--- src/rtl/pc_seq_pkg.sv ---
// Shared types and default constants for the fetch-stage PC sequencer.
// Latency: none (types and constants only).
// Backpressure: not applicable.
package pc_seq_pkg;

  // Sequencer FSM encoding, exposed on the debug state port.
  typedef enum logic [1:0] {
    ST_IDLE  = 2'd0,
    ST_RUN   = 2'd1,
    ST_HALT  = 2'd2,
    ST_FAULT = 2'd3
  } pc_state_e;

  // LEGv8 defaults: 64-bit addresses, 4-byte instructions, word alignment.
  localparam int DEF_ADDR_WIDTH = 64;
  localparam int DEF_INC        = 4;
  localparam int DEF_ALIGN_BITS = 2;

endpackage

--- src/rtl/pc_incrementer.sv ---
// Constant adder producing addr + INC, wrapping modulo 2**WIDTH.
// Latency: combinational.
// Backpressure: none; pure function of addr.
module pc_incrementer
  import pc_seq_pkg::*;
#(
  parameter int WIDTH = DEF_ADDR_WIDTH,
  parameter int INC   = DEF_INC
) (
  input  logic [WIDTH-1:0] addr,
  output logic [WIDTH-1:0] sum
);

  // Increment sized to the datapath so the carry out is simply dropped.
  localparam logic [WIDTH-1:0] INC_W = WIDTH'(INC);

  assign sum = addr + INC_W;

endmodule

--- src/rtl/pc_sequencer.sv ---
// Fetch-stage PC sequencer: PC register, IMEM handshake, redirect, halt, misalignment fault.
// Latency: redirect visible on pc one cycle after sampling; first fetch one cycle after reset release.
// Backpressure: fetch_req stays high with pc stable until fetch_ready & ~stall, or a redirect.
module pc_sequencer
  import pc_seq_pkg::*;
#(
  parameter int                    ADDR_WIDTH   = DEF_ADDR_WIDTH,
  parameter int                    INC          = DEF_INC,
  parameter int                    ALIGN_BITS   = DEF_ALIGN_BITS,
  parameter logic [ADDR_WIDTH-1:0] RESET_VECTOR = '0
) (
  input  logic                  clk,
  input  logic                  rst_n,
  input  logic                  fetch_ready,
  input  logic                  stall,
  input  logic                  redirect_valid,
  input  logic [ADDR_WIDTH-1:0] redirect_target,
  input  logic                  halt,
  output logic                  fetch_req,
  output logic [ADDR_WIDTH-1:0] pc,
  output logic [ADDR_WIDTH-1:0] pc_plus_inc,
  output logic                  fault,
  output logic [1:0]            state
);

  // Low address bits that must be zero for a legal fetch address.
  localparam logic [ADDR_WIDTH-1:0] ALIGN_MASK = ADDR_WIDTH'((1 << ALIGN_BITS) - 1);

  // Elaboration-time guards against an illegal parameter set.
  if (ALIGN_BITS < 0 || ALIGN_BITS >= ADDR_WIDTH) begin : g_bad_align
    $error("pc_sequencer: ALIGN_BITS out of range");
  end
  if (INC < (1 << ALIGN_BITS) || (INC & (INC - 1)) != 0) begin : g_bad_inc
    $error("pc_sequencer: INC must be a power of two no smaller than the alignment");
  end
  if ((RESET_VECTOR & ALIGN_MASK) != '0) begin : g_bad_vector
    $error("pc_sequencer: RESET_VECTOR is misaligned");
  end

  pc_state_e             state_q;
  logic [ADDR_WIDTH-1:0] pc_q;
  logic                  fault_q;
  logic [ADDR_WIDTH-1:0] pc_next_seq;
  logic                  target_misaligned;
  logic                  accept;

  // Sequential successor, shared adder also used by the branch-target stage.
  pc_incrementer #(
    .WIDTH (ADDR_WIDTH),
    .INC   (INC)
  ) u_inc (
    .addr (pc_q),
    .sum  (pc_next_seq)
  );

  assign target_misaligned = |(redirect_target & ALIGN_MASK);

  // Only RUN presents an address; decoded straight from the state register.
  assign fetch_req = (state_q == ST_RUN);
  assign accept    = fetch_req & fetch_ready & ~stall;

  assign pc          = pc_q;
  assign pc_plus_inc = pc_next_seq;
  assign fault       = fault_q;
  assign state       = state_q;

  // Sequencer FSM with PC and sticky fault registers; redirect outranks halt, halt outranks accept.
  always_ff @(posedge clk or negedge rst_n) begin
    if (!rst_n) begin
      state_q <= ST_IDLE;
      pc_q    <= RESET_VECTOR;
      fault_q <= 1'b0;
    end else begin
      case (state_q)
        ST_IDLE: begin
          // One settling cycle out of reset; all requests are ignored here.
          state_q <= ST_RUN;
        end

        ST_RUN: begin
          if (redirect_valid && target_misaligned) begin
            state_q <= ST_FAULT;
            fault_q <= 1'b1;
          end else if (redirect_valid) begin
            // A taken branch wins even if the pipeline is stalled or halting.
            pc_q <= redirect_target;
          end else if (halt) begin
            state_q <= ST_HALT;
          end else if (accept) begin
            pc_q <= pc_next_seq;
          end
        end

        ST_HALT: begin
          // Only a redirect restarts fetch; halt, stall and fetch_ready are don't-cares.
          if (redirect_valid && target_misaligned) begin
            state_q <= ST_FAULT;
            fault_q <= 1'b1;
          end else if (redirect_valid) begin
            pc_q    <= redirect_target;
            state_q <= ST_RUN;
          end
        end

        ST_FAULT: begin
          // Absorbing: pc keeps the address that preceded the bad redirect for debug.
          state_q <= ST_FAULT;
        end

        default: begin
          state_q <= ST_FAULT;
          fault_q <= 1'b1;
        end
      endcase
    end
  end

  // An un-accepted, un-redirected fetch must hold its address on the next cycle.
  a_fetch_hold : assert property (
    @(posedge clk) disable iff (!rst_n)
      (fetch_req && !accept && !redirect_valid && !halt) |=> (fetch_req && $stable(pc_q))
  );

  // The fault flag and the FAULT state always agree.
  a_fault_state : assert property (
    @(posedge clk) disable iff (!rst_n)
      fault_q == (state_q == ST_FAULT)
  );

endmodule

--- config.mk ---
export PLATFORM = ihp-sg13g2
export DESIGN_NAME = pc_sequencer
export DESIGN_NICKNAME = d
export VERILOG_FILES = /design/src/rtl/pc_seq_pkg.sv /design/src/rtl/pc_incrementer.sv /design/src/rtl/pc_sequencer.sv
export SDC_FILE = /design/constraint.sdc
export NUM_CORES = 1
export LEC_CHECK = 0
export ABC_AREA = 1
export BUFFER_PORTS_ARGS = -buffer_cell sg13g2_buf_2
export CAP_MARGIN = 30
export CORE_MARGIN = 20
export CORE_UTILIZATION = 46
export DETAILED_ROUTE_END_ITERATION = 7
export PLACE_DENSITY = 0.86
export SLEW_MARGIN = 20
export SYNTH_ARGS = -nofsm -noshare
export SYNTH_HDL_FRONTEND = slang
export SYNTH_SLANG_ARGS = --single-unit
--- constraint.sdc ---
create_clock -name clk -period 2.8 [get_ports clk]
set_input_delay 0.84 -clock clk [delete_from_list [all_inputs] [get_ports clk]]
set_output_delay 0.84 -clock clk [all_outputs]
set_load 0.1 [all_outputs]
==> key figures, run 1 <==
Place
  • HPWL after DPL: 20.4 mm
  • Inst Count DP: 877
  • Input/output buffers: 201
  • Placer congestion estimate: 0.584

Synth
  • Post-Syn Instances: 617
  • Synthesized area: slightly below 8000 um^2
  • Cell taking the most area after synthesis: dfrbpq_1
  • Post-synth top area share: around two fifths
  • Synth top area cells: dfrbpq_1 (41%), o21ai_1 (11%), nand2_1 (8.2%)
  • Yosys cell types: 21
  • Synth warn: 1
  • Flip-flop and latch count after synthesis: 67
  • Net Count, Synth: slightly below 700
  • Ys flop type: dfrbpq_1
  • Avg Cell Area, Syn: roughly 13 um^2
  • Sequential area share after synthesis: 41.2%

Power and ir drop
  • Comb pwr share: 68.7%
  • P_sw: 0.00507 W
  • Internal power: about 0.0044 W
  • Switching Share: a little over half
  • Max VDD drop: roughly 6.6 mV
  • Pleak: 360 nW
  • Reg power frac: 23.4%
  • Cell Pwr Density: 695 nW/um^2
  • Clock power share: 7.9%

Worst hold path
  • Hold Crit Class: flop to flop
  • Hold Path End: fault$_DFFE_PN0P_
  • Hold Path Origin: fault$_DFFE_PN0P_
  • Hold depth: 1

Floorplan
  • Initial core utilization: 47.3%
  • Die H: 172 um
  • Die X: 172 um
  • Die Footprint: 29400 um^2
  • TAP cells: 0
  • IO Pins: 202
  • Core Box Area: 16800 um^2
  • # rows: 34

Worst setup path
  • Crit path cell chain: nand2_2, nor3_2, nand4_1, nor3_2, nand4_1, buf_2, nor3_2, nand3_1, nor3_2, buf_2, nand3_1, nor3_2, nand4_1, nand2_2, buf_16
  • Critical path's largest stage delay: 0.23 ns
  • Worst r2r src: pc[3]$_DFFE_PN0P_
  • CP endpoint kind: output port
  • Worst-path maximum fanout: 5
  • Terminus of the critical flop-to-flop path: pc[62]$_DFFE_PN0P_
  • Worst EP arrival: roughly 2.6 ns
  • Crit start category: flop
  • Reg2Reg Depth: 33
  • Crit path kind: flop to output port
  • Worst R2R Setup Slack: -0.52 ns
  • Crit-path most repeated cell: nor3_2
  • Crit-path slowest cell: nor3_2
  • WP data required: 1.96 ns

CTS
  • Worst skew pair latency: 0.33 ns
  • TritonCTS Sinks: 67
  • Reg clk slew, reported paths: 0.04 ns
  • Clock buffer depth: 2
  • CTS tree: built
  • Clock Tree Root: buf_4
  • # H-tree levels: 4
  • CTS Buf Count: 17
  • CTS Hold Bufs: 0

Timing
  • Pins over their fanout limit: 1
  • Final hold violation count: 0
  • Relative slew slack: 82.4%
  • Setup TNS: -17.79 ns
  • Max Clk Rate: 0.292 GHz
  • Final worst slack: -0.628 ns
  • Clock Skew: 0.00491 ns
  • Max Slew Vio Count: 0
  • Worst-Margin Slew: 0.441 ns
  • Fin crit share: 122%
  • Final setup vio count: approximately 40
  • Final min period: 3.43 ns
  • RSZ-0062 raised after global routing: yes

Route
  • Post-DR vias/cell: about 6
  • Vias: 6314
  • Drt first pass iters: 5
  • DRC errors left: 0
  • Avg WL per Cell: 29.6 um
  • Detail Route Antenna Nets: 0
  • Initial DRC Count: 536
  • Final WL: 30.8 mm

Cells and area
  • Non-Filler Instances: 1039
  • Ant. Diodes: 0
  • Fill cells: 601
  • Share of cells above drive strength 1: 31.5%
  • Layout Nets: about 1100
  • Synthesis-to-layout area growth: 70.8%

Global routing
  • Global-route wire length before repair: 41.2 mm
  • Initial antenna violation count: 0
  • Congestion Overflow GR: 0
  • Total GRT Usage: about an eighth
  • Largest net degree at the start of global routing: 17
  • Vias in the first global route: between 5000 and 6000

Outcome
  • Outcome: complete, but fails checks
  • Failing checks: fanout limit, setup timing

Flow run
  • Max cap viols: 0
-- synth_stat cells, types with 5 or more instances --
| master | n |
|---|---|
| inv_1 | 112 |
| o21ai_1 | 95 |
| nand2_1 | 90 |
| dfrbpq_1 | 67 |
| a21oi_1 | 59 |
| xnor2_1 | 43 |
| nor2_1 | 33 |
| buf_1 | 28 |
| nand3_1 | 17 |
| nor3_1 | 14 |
| nand4_1 | 13 |
| a22oi_1 | 10 |
| nor3_2 | 7 |
| nor2b_1 | 6 |
| and2_1 | 5 |
| nand2b_1 | 5 |
| nor4_1 | 5 |
-- kinds of logic (layout without fill, tap and decap cells) --
group                     Yosys count  in the layout  share of synthesized area, %
xor gates and xnor gates           46             46                          8.39
buffers and inverters             140            562                          10.2
and+or+nand+nor                   197            197                          20.7
AOI/OAI and AO/OA                 167            167                          19.4
DFF                                67             67                          41.2
-- power by group through the flow --
stage	sequential (W)	clock (W)	combinational (W)
2_1_floorplan	0.00358	0	0.00245
3_3_place_gp	0.00218	0	0.00590
3_5_place_dp	0.00219	0	0.00595
4_1_cts	0.00218	0.000744	0.00616
5_1_grt	0.00224	0.000791	0.00669
6_report	0.00221	0.000749	0.00649
-- placed cells by master, fill, tap and decap left out --
cell / Yosys / final
a21oi_2: 0 / 4
nor2_1: 33 / 26
inv_1: 112 / 119
nand2_1: 90 / 73
nand4_1: 13 / 13
buf_2: 0 / 199
a22oi_1: 10 / 10
xor2_1: 3 / 3
nand2_2: 2 / 19
buf_4: 0 / 2
buf_8: 0 / 29
dfrbpq_1: 67 / 63
nor2b_2: 0 / 1
nor3_2: 7 / 14
nor4_1: 5 / 3
a21oi_1: 59 / 55
buf_1: 28 / 167
a221oi_1: 1 / 1
nor2_2: 0 / 7
inv_2: 0 / 2
a21o_1: 2 / 2
nand3_1: 17 / 17
o21ai_1: 95 / 95
nor3_1: 14 / 7
inv_4: 0 / 3
xnor2_1: 43 / 43
nor2b_1: 6 / 5
and2_1: 5 / 5
nor4_2: 0 / 2
nand2b_1: 5 / 5
dfrbpq_2: 0 / 4
buf_16: 0 / 40
inv_8: 0 / 1
-- layout make-up --
class                           instances  area (um^2)  share of cell area [%]
Inverter                              112          642                    4.72
Clock inverter                         13         70.8                   0.520
Timing Repair Buffer                  420         5150                    37.9
Sequential cell                        67         3290                    24.2
Clock buffer                           17          392                    2.88
Multi-Input combinational cell        410         4050                    29.8
-- sequential cells by signal, indices dropped and copies added, names as in the netlist --
register	flops
state	2
pc	64
fault	1
-- worst max-delay path, delay by kind of cell (launching register included) --
kind	cells	cell delay, ns
simple gates	12	1.72
buf+inv	3	0.34
flops	1	0.19
-- metal layers --
metal / routed length, um / global-route usage, %
Metal5: 51 / 0
Metal4: 2790 / 0.392
Metal3: 13100 / 19.3
Metal2: 14900 / 31.7
-- repair_timing --
action,CTS,global route
pin swaps,36,35
setup buffers,97,69
setup endpoints to repair,41,49
gates resized for setup,19,42
-- how the worst max path moves through the flow --
stage / start / to / slack (ns) / cells past startpoint
floorplan: pc[2]$_DFFE_PN0P_ / pc_plus_inc[50] / -0.72 / 11
global placement: pc[4]$_DFFE_PN0P_ / pc_plus_inc[52] / 0.04 / 13
detailed placement: pc[4]$_DFFE_PN0P_ / pc_plus_inc[60] / -0.14 / 12
CTS: pc[3]$_DFFE_PN0P_ / pc_plus_inc[62] / -0.43 / 15
global route: pc[3]$_DFFE_PN0P_ / pc_plus_inc[62] / -0.75 / 16
finish: pc[3]$_DFFE_PN0P_ / pc_plus_inc[58] / -0.63 / 15
-- through the flow --
stage          total power, W  setup slack, ns  hold WS, ns  cell area (um^2)  util, %
3_5_place_dp          0.00814           -0.137        0.282             11800     70.1
2_1_floorplan         0.00602           -0.719        0.458              8100        -
5_1_grt               0.00973           -0.751        0.303             13600     80.7
4_1_cts               0.00909           -0.434        0.293             13100     77.6
3_3_place_gp          0.00807           0.0418        0.281             11800     70.1
6_report              0.00944           -0.628        0.288             13600     80.7
No activity file was read; power rests on OpenSTA's default activity.
==> run 2: changes to the inputs <==
--- a/config.mk
+++ b/config.mk
@@ -8,10 +8,12 @@
 export ABC_AREA = 1
 export BUFFER_PORTS_ARGS = -buffer_cell sg13g2_buf_2
 export CAP_MARGIN = 30
+export CELL_PAD_IN_SITES_DETAIL_PLACEMENT = 1
+export CELL_PAD_IN_SITES_GLOBAL_PLACEMENT = 2
 export CORE_MARGIN = 20
-export CORE_UTILIZATION = 46
+export CORE_UTILIZATION = 26
 export DETAILED_ROUTE_END_ITERATION = 7
-export PLACE_DENSITY = 0.86
+export PLACE_DENSITY = 0.85
 export SLEW_MARGIN = 20
 export SYNTH_ARGS = -nofsm -noshare
 export SYNTH_HDL_FRONTEND = slang
==> key figures, run 2 (same netlist as run 1, synthesis figures left out) <==
Floorplan
  • Die H: 215 um (was 172 um)
  • # rows: 45 (was 34)
  • Core Box Area: 29700 um^2 (was 16800 um^2)
  • Die X: 215 um (was 172 um)
  • Initial core utilization: 26.8% (was 47.3%)
  • Die Footprint: 46200 um^2 (was 29400 um^2)
  • TAP cells: 0 (unchanged)
  • IO Pins: 202 (unchanged)

Route
  • Post-DR vias/cell: 5.32 (was 6.08)
  • Avg WL per Cell: 29.2 um (was 29.6 um)
  • Detail Route Antenna Nets: 0 (unchanged)
  • Wl on Metal2: 17.1 mm (was 14.9 mm)
  • DRC errors left: 0 (unchanged)
  • Metal4 Routed Length: 528 um (was 2.79 mm)
  • Final WL: 31.8 mm (was 30.8 mm)
  • Drt first pass iters: 4 (was 5)
  • Initial DRC Count: 198 (was 536)
  • Vias: 5794 (was 6314)
  • Wire length on Metal3: 14.1 mm (was 13.1 mm)

Worst setup path
  • Crit path kind: flop to output port (unchanged)
  • Worst r2r src: pc[2]$_DFFE_PN0P_ (was pc[3]$_DFFE_PN0P_)
  • Kind of cell adding the most delay to the critical path: simple AND/OR/NAND/NOR gates (unchanged)
  • Critical path's largest stage delay: 0.20 ns (was 0.23 ns)
  • Worst-path maximum fanout: 3 (was 5)
  • WP data required: 1.96 ns (about the same)
  • Crit-path slowest cell: nand4_1 (was nor3_2)
  • Crit start category: flop (unchanged)
  • Bufs and invs on worst path: 2 (was 3)
  • Worst R2R Setup Slack: -0.51 ns (was -0.52 ns)
  • Terminus of the critical flop-to-flop path: pc[41]$_DFFE_PN0P_ (was pc[62]$_DFFE_PN0P_)
  • Reg2Reg Depth: 31 (was 33)
  • Crit path cell chain: nand2_2, nor3_2, nand4_1, nor3_2, nand4_1, nor3_2, nand4_1, nor3_2, nand3_1, nor3_2, buf_2, nand3_1, nand2_2, buf_16 (was nand2_2, nor3_2, nand4_1, nor3_2, nand4_1, buf_2, nor3_2, nand3_1, nor3_2, buf_2, nand3_1, nor3_2, nand4_1, nand2_2, buf_16)
  • Crit. Startpoint: pc[2]$_DFFE_PN0P_ (was pc[3]$_DFFE_PN0P_)
  • Worst EP arrival: 2.56 ns (was 2.59 ns)
  • CP endpoint kind: output port (unchanged)
  • Crit-path most repeated cell: nor3_2 (unchanged)

Power and ir drop
  • Internal power: 0.00499 W (was 0.00437 W)
  • Clock power share: 12.3% (was 7.9%)
  • Switching Share: 50.6% (was 53.7%)
  • Cell Pwr Density: 696 nW/um^2 (was 695 nW/um^2)
  • P_sw: 0.00512 W (was 0.00507 W)
  • Comb pwr share: 66.1% (was 68.7%)
  • Total power: 0.0101 W (was 0.00944 W)
  • Pleak: 971 nW (was 360 nW)
  • Reg power frac: 21.6% (was 23.4%)
  • Max VDD drop: 8.44 mV (was 6.63 mV)

Timing
  • Final min period: 3.40 ns (was 3.43 ns)
  • Min Hold Slack: 0.288 ns (about the same)
  • Final hold violation count: 0 (unchanged)
  • Pins over their fanout limit: 1 (unchanged)
  • Max Slew Vio Count: 0 (unchanged)
  • Max Clk Rate: 0.294 GHz (was 0.292 GHz)
  • Fin crit share: 122% (about the same)
  • Final setup vio count: 45 (was 41)
  • RSZ-0062 raised after global routing: yes (unchanged)
  • Relative slew slack: 83.6% (was 82.4%)
  • Setup TNS: -16.29 ns (was -17.79 ns)
  • Clock Skew: 0.00340 ns (was 0.00491 ns)
  • Final worst slack: -0.603 ns (was -0.628 ns)
  • Worst-Margin Slew: 0.411 ns (was 0.441 ns)

CTS
  • Clock buffer depth: 2 (unchanged)
  • Worst skew pair latency: 0.30 ns (was 0.33 ns)
  • TritonCTS Sinks: 67 (unchanged)
  • # H-tree levels: 4 (unchanged)
  • CTS Hold Bufs: 0 (unchanged)
  • CTS tree: built (unchanged)
  • CTS Buf Count: 17 (unchanged)
  • Reg clk slew, reported paths: 0.03 ns (was 0.04 ns)
  • Clock Tree Root: buf_8 (was buf_4)

Global routing
  • Vias in the first global route: 6024 (was 5731)
  • Global-route wire length before repair: 45.2 mm (was 41.2 mm)
  • Total GRT Usage: 8.87% (was 12.5%)
  • Initial antenna violation count: 0 (unchanged)
  • Largest net degree at the start of global routing: 17 (unchanged)
  • Congestion Overflow GR: 0 (unchanged)

Cells and area
  • Commonest non-fill, non-tap cell in the layout: buf_1 (was buf_2)
  • Share of cells above drive strength 1: 31.1% (was 31.5%)
  • Most frequent cells in the layout: buf_1 (211), buf_2 (198), inv_1 (119), o21ai_1 (95), nand2_1 (73) (was buf_2 (199), buf_1 (167), inv_1 (119), o21ai_1 (95), nand2_1 (73))
  • Synthesis-to-layout area growth: 82.7% (was 70.8%)
  • Largest register FFs: 64 (unchanged)
  • Layout Nets: 1148 (was 1098)
  • Ant. Diodes: 0 (unchanged)

Worst hold path
  • Hold Path End: fault$_DFFE_PN0P_ (unchanged)
  • Hold Crit Class: flop to flop (unchanged)
  • Hold depth: 1 (unchanged)
  • Hold Path Origin: fault$_DFFE_PN0P_ (unchanged)

Outcome
  • Outcome: complete, but fails checks (unchanged)
  • Failing checks: fanout limit, setup timing (unchanged)

Flow run
  • Max cap viols: 0 (unchanged)

Place
  • Placer congestion estimate: 0.580 (was 0.584)
  • Input/output buffers: 201 (unchanged)
  • Dpl ws: -0.131 ns (was -0.137 ns)
  • HPWL after DPL: 23.8 mm (was 20.4 mm)
## run 2: cell count changes in the layout (fill, tap and decap cells not counted), sizes merged
cell	before	now
buf	437	487
## run 2: cell type report
cell class                      instances  area, um^2
Sequential cell                        67        3290
Clock inverter                         13        70.8
Timing Repair Buffer                  470        5720
Multi-Input combinational cell        410        4070
Clock buffer                           17         749
Inverter                              112         642
Fill cell                            2149       15200
## run 2: what timing repair did
| item | 4_1_cts | 5_1_grt |
|---|---|---|
| setup buffers | 123 | 58 |
| resized for setup | 33 | 40 |
| endpoints found under the hold margin | 0 | 0 |
| pin swaps | 25 | 34 |
| setup endpoints to repair | 39 | 55 |
## run 2: power by group through the flow
stage / Clock (W) / Combinational (W) / Sequential (W)
4_1_cts: 0.00126 / 0.00655 / 0.00218
3_3_place_gp: 0 / 0.00619 / 0.00218
2_1_floorplan: 0 / 0.00245 / 0.00358
3_5_place_dp: 0 / 0.00623 / 0.00219
5_1_grt: 0.00130 / 0.00698 / 0.00223
6_report: 0.00124 / 0.00669 / 0.00219
## run 2: stage by stage
| step | instance area (um^2) | util (%) | std cells |
|---|---|---|---|
| after floorplan | 8100 | - | 617 |
| after global placement | 12200 | 41.1 | 899 |
| after detailed placement | 12200 | 41.1 | 899 |
| after CTS | 14100 | 47.5 | 1051 |
| after global routing | 14500 | 48.9 | 1089 |
| final | 14500 | 48.9 | 1089 |
## run 2: how the worst max path moves through the flow
stage | end | cells after the start
after global placement | pc_plus_inc[46] | 13
after floorplan | pc_plus_inc[50] | 11
final | pc_plus_inc[63] | 14
after CTS | pc_plus_inc[63] | 13
after global routing | pc_plus_inc[63] | 14
after detailed placement | pc_plus_inc[62] | 14
## run 2: worst reg2reg max path, delay by kind of cell (launching register included)
kind / cells / stage delay (ns)
flops: 1 / 0.19
compound gates: 1 / 0.08
simple gates: 10 / 1.21
xor+xnor: 1 / 0.11
buf+inv: 19 / 1.58
## run 2: routing by layer
| metal | track usage (%) | part of all wire [%] |
|---|---|---|
| Metal2 | 21.8 | 54 |
| Metal3 | 14.4 | 44 |
| Metal4 | 0 | 1.7 |
| Metal5 | 0 | 0 |
==> run 3: changes to the inputs <==
--- a/config.mk
+++ b/config.mk
@@ -10,7 +10,7 @@
 export CAP_MARGIN = 30
 export CELL_PAD_IN_SITES_DETAIL_PLACEMENT = 1
 export CELL_PAD_IN_SITES_GLOBAL_PLACEMENT = 2
-export CORE_MARGIN = 20
+export CORE_ASPECT_RATIO = 1.4
 export CORE_UTILIZATION = 26
 export DETAILED_ROUTE_END_ITERATION = 7
 export PLACE_DENSITY = 0.85
==> key figures, run 3 (same netlist as run 1, synthesis figures left out) <==
Worst setup path
  • Crit-path most repeated cell: buf_1 (was nor3_2)
  • Worst-path maximum fanout: 3 (unchanged)
  • Crit start category: flop (unchanged)
  • Worst EP arrival: 3.40 ns (was 2.56 ns)
  • Crit-path slowest cell: dfrbpq_2 (was nand4_1)
  • Reg2Reg Depth: 32 (was 31)
  • CP endpoint kind: flop (was output port)
  • Critical path's largest stage delay: 0.19 ns (was 0.20 ns)
  • Crit path kind: flop to flop (was flop to output port)
  • WP data required: 2.96 ns (was 1.96 ns)

Cells and area
  • Synthesis-to-layout area growth: 73.6% (was 82.7%)
  • Commonest non-fill, non-tap cell in the layout: buf_2 (was buf_1)
  • Ant. Diodes: 0 (unchanged)
  • Most frequent cells in the layout: buf_2 (196), buf_1 (161), inv_1 (119), o21ai_1 (95), nand2_1 (76) (was buf_1 (211), buf_2 (198), inv_1 (119), o21ai_1 (95), nand2_1 (73))
  • Largest register FFs: 64 (unchanged)
  • Layout Nets: 1089 (was 1148)
  • Share of cells above drive strength 1: 31.3% (was 31.1%)

Route
  • Metal4 Routed Length: 406 um (was 528 um)
  • Post-DR vias/cell: 5.34 (was 5.32)
  • Vias: 5499 (was 5794)
  • Wl on Metal2: 16.7 mm (was 17.1 mm)
  • Detail Route Antenna Nets: 0 (unchanged)
  • Final WL: 29.1 mm (was 31.8 mm)
  • Wire length on Metal3: 11.9 mm (was 14.1 mm)
  • Initial DRC Count: 251 (was 198)
  • DRC errors left: 0 (unchanged)
  • Drt first pass iters: 4 (unchanged)
  • Avg WL per Cell: 28.2 um (was 29.2 um)

CTS
  • # H-tree levels: 4 (unchanged)
  • Worst skew pair latency: 0.30 ns (about the same)
  • CTS Buf Count: 17 (unchanged)
  • CTS tree: built (unchanged)
  • Clock buffer depth: 2 (unchanged)
  • Clock Tree Root: buf_8 (unchanged)
  • CTS Hold Bufs: 0 (unchanged)
  • Reg clk slew, reported paths: 0.03 ns (about the same)
  • TritonCTS Sinks: 67 (unchanged)

Timing
  • Final hold violation count: 0 (unchanged)
  • RSZ-0062 raised after global routing: yes (unchanged)
  • Pins over their fanout limit: 1 (unchanged)
  • Final worst slack: -0.442 ns (was -0.603 ns)
  • Fin crit share: 116% (was 122%)
  • Final min period: 3.24 ns (was 3.40 ns)
  • Relative slew slack: 85.9% (was 83.6%)
  • Worst-Margin Slew: 0.354 ns (was 0.411 ns)
  • Max Clk Rate: 0.308 GHz (was 0.294 GHz)
  • Clock Skew: 0.00297 ns (was 0.00340 ns)
  • Final setup vio count: 38 (was 45)
  • Max Slew Vio Count: 0 (unchanged)
  • Min Hold Slack: 0.280 ns (was 0.288 ns)

Power and ir drop
  • Max VDD drop: 9.88 mV (was 8.44 mV)
  • Pleak: 1040 nW (was 971 nW)
  • Cell Pwr Density: 710 nW/um^2 (was 696 nW/um^2)

Outcome
  • Failing checks: fanout limit, setup timing (unchanged)
  • Outcome: complete, but fails checks (unchanged)

Place
  • Placer congestion estimate: 0.570 (was 0.580)
  • Input/output buffers: 201 (unchanged)
  • Dpl ws: -0.163 ns (was -0.131 ns)
  • HPWL after DPL: 22.7 mm (was 23.8 mm)

Global routing
  • Total GRT Usage: 8.63% (was 8.87%)
  • Largest net degree at the start of global routing: 17 (unchanged)
  • Vias in the first global route: 5741 (was 6024)
  • Global-route wire length before repair: 42.5 mm (was 45.2 mm)
  • Initial antenna violation count: 0 (unchanged)
  • Congestion Overflow GR: 0 (unchanged)

Worst hold path
  • Hold depth: 1 (unchanged)
  • Hold Crit Class: flop to flop (unchanged)

Floorplan
  • IO Pins: 202 (unchanged)
  • Core Box Area: 30100 um^2 (was 29700 um^2)
  • Die X: 183 um (was 215 um)
  • Die Footprint: 44300 um^2 (was 46200 um^2)
  • Initial core utilization: 26.5% (was 26.8%)
  • Die H: 242 um (was 215 um)
  • # rows: 54 (was 45)
  • TAP cells: 0 (unchanged)

Flow run
  • Max cap viols: 0 (unchanged)
==> run 3: cell count changes in the layout (fill, tap and decap cells not counted), moves of 3 or more <==
| cell | delta |
|---|---|
| nand2_1 | +3 |
| buf_1 | -50 |
| buf_16 | -5 |
| buf_8 | -6 |
| nand2_2 | -3 |
| buf_4 | +4 |
==> run 3: where the power goes <==
| group | switching, W | total, W | internal [W] |
|---|---|---|---|
| Combinational | 0.00437 | 0.00639 | 0.00201 |
| Clock | 0.000381 | 0.00125 | 0.000868 |
| Sequential | 0.000275 | 0.00217 | 0.00190 |
==> run 3: stage by stage <==
| stage | power [W] | cells | setup TNS (ns) | instance area [um^2] | utilization (%) |
|---|---|---|---|---|---|
| global placement | 0.00820 | 895 | -0.432 | 12000 | 39.8 |
| CTS | 0.00969 | 990 | -9.62 | 13400 | 44.5 |
| floorplan | 0.00602 | 617 | -17.59 | 8100 | - |
| finish | 0.00981 | 1030 | -9.39 | 13800 | 46.0 |
| detailed placement | 0.00824 | 895 | -1.92 | 12000 | 39.8 |
| global route | 0.0102 | 1030 | -19.77 | 13800 | 46.0 |
==> run 3: final cells by class <==
type | instances | area [um^2]
inverters | 112 | 642
clock buffers | 17 | 749
clock inverters | 13 | 70.8
repair buffers | 411 | 5030
fillers | 2185 | 16300
multi-input cells | 410 | 4040
flip-flops and latches | 67 | 3290
==> run 3: path summary, 6_finish.rpt <==
| check | slack, ns | start | to |
|---|---|---|---|
| worst max-delay path | -0.44 | pc[3]$_DFFE_PN0P_ | pc[55]$_DFFE_PN0P_ |
| worst min-delay path | 0.28 | fault$_DFFE_PN0P_ | fault$_DFFE_PN0P_ |
| worst max register to register | -0.44 | pc[3]$_DFFE_PN0P_ | pc[55]$_DFFE_PN0P_ |
| worst min register to register | 0.28 | fault$_DFFE_PN0P_ | fault$_DFFE_PN0P_ |
| max in group asynchronous | 1.45 | rst_n | pc[40]$_DFFE_PN0P_ |
| min in group asynchronous | 0.80 | rst_n | pc[5]$_DFFE_PN0P_ |
==> run 3: per-layer routing <==
metal,vias up,share of wire [%],global-route usage (%)
Metal1,2877,-,-
Metal2,2541,58,23.3
Metal3,81,41,12.4
Metal4,0,1.4,0
Metal5,-,0,0
==> run 3: critical path, delay by kind of cell (launching register included) <==
kind,cells,cell delay [ns]
buffers and inverters,19,1.47
AND/OR/NAND/NOR,10,1.20
AO/OA/AOI/OAI,2,0.12
XOR/XNOR,1,0.12
flip-flops,1,0.19
==> run 3: what timing repair did <==
item	CTS	global route
setup buffers	70	45
pin swaps	32	24
endpoints found under the setup margin	40	49
resized for setup	17	28
